--- src/rtl/multicycle_ctrl_pkg.sv ---
// Shared types and constants for the multicycle instruction controller.
package multicycle_ctrl_pkg;

    localparam int unsigned XLEN     = 32;
    localparam int unsigned ALU_OP_W = 4;

    typedef enum logic [2:0] {
        ST_IDLE   = 3'd0,
        ST_FETCH  = 3'd1,
        ST_DECODE = 3'd2,
        ST_EXEC   = 3'd3,
        ST_WB     = 3'd4,
        ST_TRAP   = 3'd5
    } state_t;

    localparam logic [ALU_OP_W-1:0] ALU_ADD = 4'b0000;
    localparam logic [ALU_OP_W-1:0] ALU_SUB = 4'b0001;
    localparam logic [ALU_OP_W-1:0] ALU_AND = 4'b0010;
    localparam logic [ALU_OP_W-1:0] ALU_OR  = 4'b0011;
    localparam logic [ALU_OP_W-1:0] ALU_XOR = 4'b0100;
    localparam logic [ALU_OP_W-1:0] ALU_SLT = 4'b0101;

    localparam logic [6:0]      OPC_RTYPE = 7'b0110011;
    localparam logic [XLEN-1:0] PC_STEP   = 32'd4;

endpackage

--- src/rtl/multicycle_ctrl_decoder.sv ---
// InstructionDecoder: maps R-type opcode/funct fields to an ALU op and a RegWrite (legal) flag.
module multicycle_ctrl_decoder
    import multicycle_ctrl_pkg::*;
(
    input  logic [6:0]          opcode,
    input  logic [2:0]          funct3,
    input  logic                funct7_b5,
    output logic [ALU_OP_W-1:0] alu_op_c,
    output logic                reg_write_c
);

    // Only R-type writes the register file; everything else is reported as illegal.
    always_comb begin
        alu_op_c    = ALU_ADD;
        reg_write_c = 1'b0;
        if (opcode == OPC_RTYPE) begin
            reg_write_c = 1'b1;
            case (funct3)
                3'b000:  alu_op_c = funct7_b5 ? ALU_SUB : ALU_ADD;
                3'b111:  alu_op_c = ALU_AND;
                3'b110:  alu_op_c = ALU_OR;
                3'b100:  alu_op_c = ALU_XOR;
                3'b010:  alu_op_c = ALU_SLT;
                default: alu_op_c = ALU_ADD;
            endcase
        end
    end

endmodule

--- src/rtl/multicycle_ctrl.sv ---
// Multicycle FETCH/DECODE/EXEC/WB controller with illegal-instruction trap and retire counter.
module multicycle_ctrl
    import multicycle_ctrl_pkg::*;
#(
    parameter logic [31:0] RESET_PC = 32'h0000_0000,
    parameter int unsigned CNT_W    = 32
) (
    input  logic                clk,
    input  logic                rst_n,
    input  logic                run,
    output logic                imem_req,
    input  logic                imem_ack,
    input  logic [XLEN-1:0]     imem_rdata,
    output logic [XLEN-1:0]     pc,
    output logic [XLEN-1:0]     ir,
    output logic [ALU_OP_W-1:0] alu_op,
    output logic                rf_re,
    output logic                alu_en,
    output logic                rf_we,
    input  logic                trap_clr,
    output logic                illegal,
    output logic                busy,
    output logic [CNT_W-1:0]    retired_cnt
);

    state_t              state;
    state_t              state_nxt;
    logic [ALU_OP_W-1:0] dec_alu_op_c;
    logic                dec_legal_c;

    multicycle_ctrl_decoder u_decoder (
        .opcode      (ir[6:0]),
        .funct3      (ir[14:12]),
        .funct7_b5   (ir[30]),
        .alu_op_c    (dec_alu_op_c),
        .reg_write_c (dec_legal_c)
    );

    // State register.
    always_ff @(posedge clk or negedge rst_n) begin
        if (!rst_n) begin
            state <= ST_IDLE;
        end else begin
            state <= state_nxt;
        end
    end

    // Next-state logic and strobes, decoded from the registered state only.
    always_comb begin
        state_nxt = state;
        imem_req  = 1'b0;
        rf_re     = 1'b0;
        alu_en    = 1'b0;
        rf_we     = 1'b0;
        busy      = 1'b1;
        case (state)
            ST_IDLE: begin
                busy = 1'b0;
                if (run) state_nxt = ST_FETCH;
            end
            ST_FETCH: begin
                imem_req = 1'b1;
                if (imem_ack) state_nxt = ST_DECODE;
            end
            ST_DECODE: begin
                rf_re     = 1'b1;
                state_nxt = dec_legal_c ? ST_EXEC : ST_TRAP;
            end
            ST_EXEC: begin
                alu_en    = 1'b1;
                state_nxt = ST_WB;
            end
            ST_WB: begin
                rf_we     = 1'b1;
                state_nxt = run ? ST_FETCH : ST_IDLE;
            end
            ST_TRAP: begin
                busy = 1'b0;
                if (trap_clr) state_nxt = ST_IDLE;
            end
            default: begin
                busy      = 1'b0;
                state_nxt = ST_IDLE;
            end
        endcase
    end

    // Datapath registers: instruction latch, decoded op, trap flag, PC and retire count.
    always_ff @(posedge clk or negedge rst_n) begin
        if (!rst_n) begin
            pc          <= RESET_PC;
            ir          <= '0;
            alu_op      <= '0;
            illegal     <= 1'b0;
            retired_cnt <= '0;
        end else begin
            case (state)
                ST_FETCH: begin
                    if (imem_ack) ir <= imem_rdata;
                end
                ST_DECODE: begin
                    alu_op <= dec_alu_op_c;
                    if (!dec_legal_c) illegal <= 1'b1;
                end
                ST_WB: begin
                    pc          <= pc + PC_STEP;
                    retired_cnt <= retired_cnt + CNT_W'(1);
                end
                ST_TRAP: begin
                    if (trap_clr) illegal <= 1'b0;
                end
                default: begin
                end
            endcase
        end
    end

endmodule

--- config.mk ---
export PLATFORM = asap7
export DESIGN_NAME = multicycle_ctrl
export DESIGN_NICKNAME = d
export VERILOG_FILES = /design/src/rtl/multicycle_ctrl_pkg.sv /design/src/rtl/multicycle_ctrl_decoder.sv /design/src/rtl/multicycle_ctrl.sv
export SDC_FILE = /design/constraint.sdc
export NUM_CORES = 1
export LEC_CHECK = 0
export ABC_AREA = 1
export BUFFER_PORTS_ARGS = -buffer_cell BUFx4_ASAP7_75t_R
export CELL_PAD_IN_SITES_DETAIL_PLACEMENT = 1
export CELL_PAD_IN_SITES_GLOBAL_PLACEMENT = 2
export CORE_ASPECT_RATIO = 0.5
export CORE_UTILIZATION = 35
export CORNER = BC
export CTS_CLUSTER_SIZE = 40
export DETAILED_ROUTE_END_ITERATION = 7
export PLACE_DENSITY_LB_ADDON = 0.08
export SLEW_MARGIN = 20
export SYNTH_ARGS = -nofsm -noshare
export SYNTH_HDL_FRONTEND = slang
export SYNTH_HIERARCHICAL = 1
export SYNTH_MINIMUM_KEEP_SIZE = 0
export SYNTH_SLANG_ARGS = --single-unit
--- constraint.sdc ---
# times in ps, capacitances in fF
create_clock -name clk -period 300 [get_ports clk]
set_clock_uncertainty 20 [all_clocks]
set_input_delay 60 -clock clk [delete_from_list [all_inputs] [get_ports clk]]
set_output_delay 60 -clock clk [all_outputs]
set_load 2 [all_outputs]
==> reports/results.txt, run 1 <==
worst r2r src: state[2]$_DFFE_PN0P_
gpl congestion: 0.548
max-cap violations: 0
IO buf count: 140
die height: 13.2 µm
share of the synthesized area in the top cell type: 43.8%
Final Instance Area: 112 µm²
GR Util All Layers: 7.80%
CTS clk-pin slew, worst paths: 14 ps
Placeable Area: 248 µm²
Area after DPL: 109 µm²
Power Density: 15,700 nW/µm²
XOR/XNOR share of the synthesized area: 9.26%
cell with the most instances after synthesis: INVx1
Pleak: 54.1 nW
actual slew at the worst max-slew pin: 116 ps
# setup viols final: 0
simple-gate area share of the yosys netlist: 32.1%
Crit-path slowest cell: DFFASRHQNx1
Hold Fails Final Rpt: 0
Main synth FF type: DFFASRHQNx1
maximum vdd drop: 6130 µV
Area Overhead vs Synth: 26.3%
I/O pin count: 143
outcome: complete, no violations
Worst-Skew Late Latency: 44 ps
first-pass GRT wire length: 3.13 mm
Synth Register Bits: 102
router iterations before antenna repair: 2
Syn Std Cell Area: 88.3 µm²
Flop pwr share: 33.8%
share of cells above drive strength 1: 26.5%
ys async rst share: 100%
number of global-route vias before repair: 6,007
CTS H-Tree Depth: 3
max incr delay on CP: 63 ps
GR Overflow Total: 0
Yosys cell types: 29
initial detailed-routing violation count: 61
Clk pwr share: 23.7%
Ant. Diodes: 0
PostCTS Resize Cnt: 0
dominant cells by area after synthesis: DFFASRHQNx1, NOR2x1, XOR2x2
Ys Warns: 33
Setup CP Type: reg -> out
hold crit path type: in -> reg
CP arrival: 199 ps
die area: 324 µm²
max_slew headroom: 63.7%
combinational power share: 42.6%
setup TNS: 0 ps
CP Cell Sequence: INVx1 -> AND3x1 -> BUFx4
nets: 930
Critical path origin: state[1]$_DFFE_PN0P_
CTS max path bufs: 2
P_sw: 0.000625 W
final wirelength: 2.00 mm
pin count of the biggest net entering global routing: 37
endpoint type of the worst setup path: output pin
flop-to-flop setup slack: 38 ps
Starting Density: 35.6%
DR DRC count: 0
Root Buffer Master: BUFx8
most frequent cells after synthesis: INVx1, DFFASRHQNx1, NOR2x1
cells after synthesis: 650
DIE WIDTH: 24.5 µm
clock sink total: 102
final core utilization: 45.0%
vias post-DR: 6,039
internal power: 0.00113 W
Filler cells: 1,656
Slew Limit Fails: 0
synthesized area per cell: 0.136 µm²
Post-CTS Setup Inserts: 0
CP required: 220 ps
Worst R2R End: pc[18]$_DFFE_PN0P_
area of the multi-input gates: 42.1 µm²
total chip power: 0.00176 W
Via density: 6.16
main combinational cell family by area after synthesis: simple AND/OR/NAND/NOR gates
FMAX: 3.58 GHz
post-synthesis adder-cell area fraction: 0%
complex-gate fraction of the synthesized area: 6.34%
fin crit share: 93.0%
Seq/Total Area, Yosys: 43.8%
CP Launch Type: flop
Setup crit end: rf_re
CTS tree: done
hpwl dp: 1.59 mm
FF+latch area: 38.7 µm²
FF-to-FF path depth: 5
Max FO, Critical Path: 7
unrepaired setup endpoints after global routing: no
post-synth top area cell: DFFASRHQNx1
Sw Ratio: 35.6%
fin crit period: 279 ps
DR WL/cell: 2.04 µm
antenna-violating nets left: 0
Num CTS Buffers: 9
num rows: 41
[area by class of cell]
cell class	instances	share of cell area, %
multi-input combinational	390	37.8
inverter	139	5.49
clock inverter	1	0.0654
sequential	102	34.7
tie	105	4.12
tap	82	2.14
timing repair buffer	146	13.4
clock buffer	15	2.38
[through the flow]
stage	cells	worst slack, ps	hold WS, ps
floorplan	752	76.3	17.2
global placement	963	48.5	19.1
detailed placement	963	42.7	18.9
CTS	979	17.2	1.40
global route	980	12.0	3.71
finish	980	20.9	7.17
[worst min path at each step]
stage / cells past startpoint / end / start / slack, ps
after floorplan: 1 / illegal$_DFFE_PN0P_ / illegal$_DFFE_PN0P_ / 17
after global placement: 1 / illegal$_DFFE_PN0P_ / illegal$_DFFE_PN0P_ / 19
after detailed placement: 1 / illegal$_DFFE_PN0P_ / illegal$_DFFE_PN0P_ / 19
after CTS: 1 / pc[27]$_DFFE_PN0P_ / rst_n / 1
after global routing: 2 / illegal$_DFFE_PN0P_ / trap_clr / 4
final: 2 / illegal$_DFFE_PN0P_ / trap_clr / 7
[cell usage in the layout, fill, tap and decap left out]
| master | n |
|---|---|
| AND2x2 | 9 |
| AND3x1 | 46 |
| AND4x1 | 1 |
| AO21x1 | 40 |
| AO221x1 | 1 |
| AOI21x1 | 4 |
| AOI22x1 | 1 |
| BUFx12 | 4 |
| BUFx2 | 3 |
| BUFx3 | 3 |
| BUFx4 | 140 |
| BUFx6f | 2 |
| BUFx8 | 9 |
| DFFASRHQNx1 | 102 |
| INVx1 | 137 |
| INVx2 | 1 |
| INVx3 | 2 |
| NAND2x1 | 76 |
| NAND2x2 | 3 |
| NAND3x1 | 26 |
| NAND3x2 | 1 |
| NOR2x1 | 97 |
| NOR2x2 | 4 |
| NOR3x1 | 14 |
| NOR3x2 | 1 |
| OA21x2 | 4 |
| OAI21x1 | 8 |
| OR2x2 | 1 |
| OR4x1 | 2 |
| TIEHIx1 | 102 |
| TIELOx1 | 3 |
| XOR2x2 | 51 |
[flip-flops by register name, indices dropped and copies added, names as in the netlist]
signal and cells:
ir 32, retired_cnt 32, pc 30, alu_op 4
state 3, illegal 1
[per-layer routing]
| metal | vias up | global-route usage (%) | routed length, µm |
|---|---|---|---|
| M1 | 2329 | - | - |
| M2 | 3337 | 16.2 | 769 |
| M3 | 265 | 15.5 | 965 |
| M4 | 108 | 4.30 | 181 |
| M5 | 0 | 2.44 | 81 |
| M6 | 0 | 0 | 0 |
| M7 | - | 0 | 0 |
[repair_timing]
| action | CTS | global route |
|---|---|---|
| hold buffers | 0 | 1 |
| hold endpoints to repair | 0 | 2 |
| endpoints found under the setup margin | 0 | 0 |
[kinds of logic (layout without fill, tap and decap cells)]
family | after synthesis | count (layout)
buf+inv | 155 | 301
flops | 102 | 102
other cells | 3 | 105
simple gates | 281 | 281
xor+xnor | 51 | 51
compound gates | 58 | 58
[power groups by stage]
stage | registers [W] | logic [W] | clock network [W]
finish | 0.000593 | 0.000747 | 0.000415
global placement | 0.000602 | 0.000755 | 0
global route | 0.000599 | 0.000788 | 0.000437
detailed placement | 0.000604 | 0.000755 | 0
CTS | 0.000595 | 0.000758 | 0.000423
floorplan | 0.000597 | 0.000491 | 0
[worst max-delay path, delay by kind of cell (launching register included)]
family | cells | cell delay, ps
buffers and inverters | 2 | 57
DFF | 1 | 63
and+or+nand+nor | 1 | 34
Note: power is estimated with default switching activity, not from simulation.
==> run 2: changes to the inputs <==
CORE_UTILIZATION = 33   (was 35)
clock period = 240 ps   (was 300 ps; I/O delays follow)
==> reports/results.txt, run 2 (same netlist as run 1, synthesis figures left out) <==
Area after DPL: 110 µm² (+0.91%)
first-pass GRT wire length: 3.22 mm (+2.9%)
IO buf count: 140 (unchanged)
Slew Limit Fails: 0 (unchanged)
vias post-DR: 6,087 (+0.79%)
CTS clk-pin slew, worst paths: 15 ps (about the same)
Setup CP Type: reg -> reg
Ant. Diodes: 0 (unchanged)
I/O pin count: 143 (unchanged)
CP Buf/Inv Count: 2 (unchanged)
hold crit path type: in -> reg
outcome: complete, no violations
DR WL/cell: 2.04 µm (about the same)
Pleak: 56.7 nW (+4.7%)
CP arrival: 244 ps (+45 ps)
Sw Ratio: 36.6% (+1.0 points)
final core utilization: 43.5% (-1.4 points)
CTS max path bufs: 2 (unchanged)
share of cells above drive strength 1: 29.2% (+2.7 points)
maximum vdd drop: 7330 µV (+20%)
Flop pwr share: 33.0% (-0.8 points)
num rows: 42 (+2.4%)
Hold Fails Final Rpt: 0 (unchanged)
Worst-Skew Late Latency: 44 ps (about the same)
actual slew at the worst max-slew pin: 138 ps (+21.5 ps)
GR Overflow Total: 0 (unchanged)
die height: 13.6 µm (+2.5%)
number of global-route vias before repair: 6,157 (+2.5%)
Placeable Area: 261 µm² (+5.4%)
max_slew headroom: 57.0% (-6.7 points)
fin crit share: 97.7%
router iterations before antenna repair: 4 (+2)
Root Buffer Master: BUFx8
max-cap violations: 0 (unchanged)
unrepaired setup endpoints after global routing: yes
Max FO, Critical Path: 6 (-1)
CTS H-Tree Depth: 3 (unchanged)
CP delay by family, top: simple AND/OR/NAND/NOR gates
die area: 341 µm² (+5.3%)
biggest regs: ir: 32 flops, retired_cnt: 32 flops, pc: 30 flops
Via density: 6.05 (-1.8%)
CP Cell Sequence: BUFx3 -> NAND2x2 -> NOR2x2 -> BUFx3 -> NAND2x2 -> NOR2x2 -> NAND2x2 -> NOR2x1 -> XOR2x2
combinational power share: 46.9% (+4.3 points)
most frequent cells in the layout: BUFx4, INVx1, DFFASRHQNx1, TIEHIx1, NOR2x1
FMAX: 4.27 GHz
clock sink total: 102 (unchanged)
internal power: 0.00139 W (+23%)
endpoint type of the worst setup path: flop
Num CTS Buffers: 9 (unchanged)
DR DRC count: 0 (unchanged)
Starting Density: 33.8% (-1.8 points)
fin crit period: 234 ps
antenna-violating nets left: 0 (unchanged)
CP Launch Type: flop
area of the multi-input gates: 42.6 µm² (+1.1%)
nets: 955 (+2.7%)
GR Util All Layers: 7.59% (-0.21 points)
Power Density: 19,300 nW/µm² (+23%)
Area Overhead vs Synth: 28.9%
CP required: 250 ps (+30 ps)
CTS tree: done
hpwl dp: 1.64 mm (+3.1%)
Crit-path slowest cell: DFFASRHQNx1
final wirelength: 2.05 mm (+2.8%)
P_sw: 0.000804 W (+29%)
max incr delay on CP: 47 ps (-16 ps)
# setup viols final: 0 (unchanged)
DIE WIDTH: 25.1 µm (+2.7%)
Final Instance Area: 114 µm² (+2.1%)
FF+latch area: 38.7 µm² (unchanged)
Clk pwr share: 20.1% (-3.6 points)
CP most frequent cell: NAND2x2
initial detailed-routing violation count: 99 (+62%)
most common cell after layout, fill and taps aside: BUFx4
gpl congestion: 0.552 (+0.69%)
Filler cells: 1,693 (+2.2%)
pin count of the biggest net entering global routing: 51 (+38%)
## run 2: cell types whose count changed in the layout (fill, tap and decap cells not counted), moves of 2 or more
cell / previous run / this run
BUFx6f: 2 / 4
AND3x4: 0 / 2
BUFx4: 140 / 138
NAND2x2: 3 / 5
INVx1: 137 / 135
AND3x1: 46 / 44
INVx2: 1 / 3
BUFx3: 3 / 26
BUFx12: 4 / 1
NAND2x1: 76 / 74
## run 2: power groups by stage
stage,clock network [W],logic [W],registers (W)
floorplan,0,0.000614,0.000746
global placement,0,0.000973,0.000744
detailed placement,0,0.000975,0.000746
CTS,0.000454,0.00101,0.000728
global route,0.000473,0.00109,0.000733
finish,0.000442,0.00103,0.000726
## run 2: area by class of cell
type                    count  area share, %
multi-input cells         390           37.4
flip-flops and latches    102           34.0
repair buffers            171           15.1
inverters                 139           5.40
tie cells                 105           4.03
well taps                  84           2.15
clock buffers              12           1.72
clock inverters             3          0.205
## run 2: worst register-to-register path: stages (launching register included)
cell and delay (ps):
DFFASRHQNx1 47, BUFx3 20, NAND2x2 13, NOR2x2 16, BUFx3 21, NAND2x2 14
NOR2x2 18, NAND2x2 15, NOR2x1 11, XOR2x2 24
## run 2: metal layers
metal | vias up | track usage, % | wire, µm
M1 | 2377 | - | -
M2 | 3347 | 15.4 | 797
M3 | 256 | 15.7 | 1010
M4 | 107 | 3.77 | 159
M5 | 0 | 2.21 | 85
M6 | 0 | 0 | 0
M7 | - | 0 | 0
## run 2: stage by stage
step	setup TNS [ps]	total power, W	setup WS (ps)	hold slack [ps]	instances
2_1_floorplan	0	0.00136	16.3	11.1	752
3_3_place_gp	0	0.00172	16.3	18.9	975
3_5_place_dp	0	0.00172	15.1	18.8	975
4_1_cts	-1.44	0.00220	-1.44	2.92	997
5_1_grt	-4.64	0.00229	-1.78	3.30	1006
6_report	0	0.00220	5.59	4.85	1006
## run 2: worst paths after layout
path	cells after the start	slack, ps	start	endpoint
min in group asynchronous	2	11	rst_n	pc[13]$_DFFE_PN0P_
worst min-delay path	3	5	trap_clr	illegal$_DFFE_PN0P_
worst max-delay path	9	6	state[1]$_DFFE_PN0P_	retired_cnt[19]$_DFFE_PN0P_
worst min register to register	1	19	illegal$_DFFE_PN0P_	illegal$_DFFE_PN0P_
max in group asynchronous	3	107	rst_n	alu_op[0]$_DFFE_PN0P_
worst max register to register	9	6	state[1]$_DFFE_PN0P_	retired_cnt[19]$_DFFE_PN0P_
## run 2: what timing repair did
action / CTS / global route
gates resized for setup: 5 / 7
setup buffers: 6 / 9
hold buffers: 2 / 0
hold endpoints to repair: 2 / 0
pin swaps: 1 / 3
setup endpoints to repair: 5 / 8
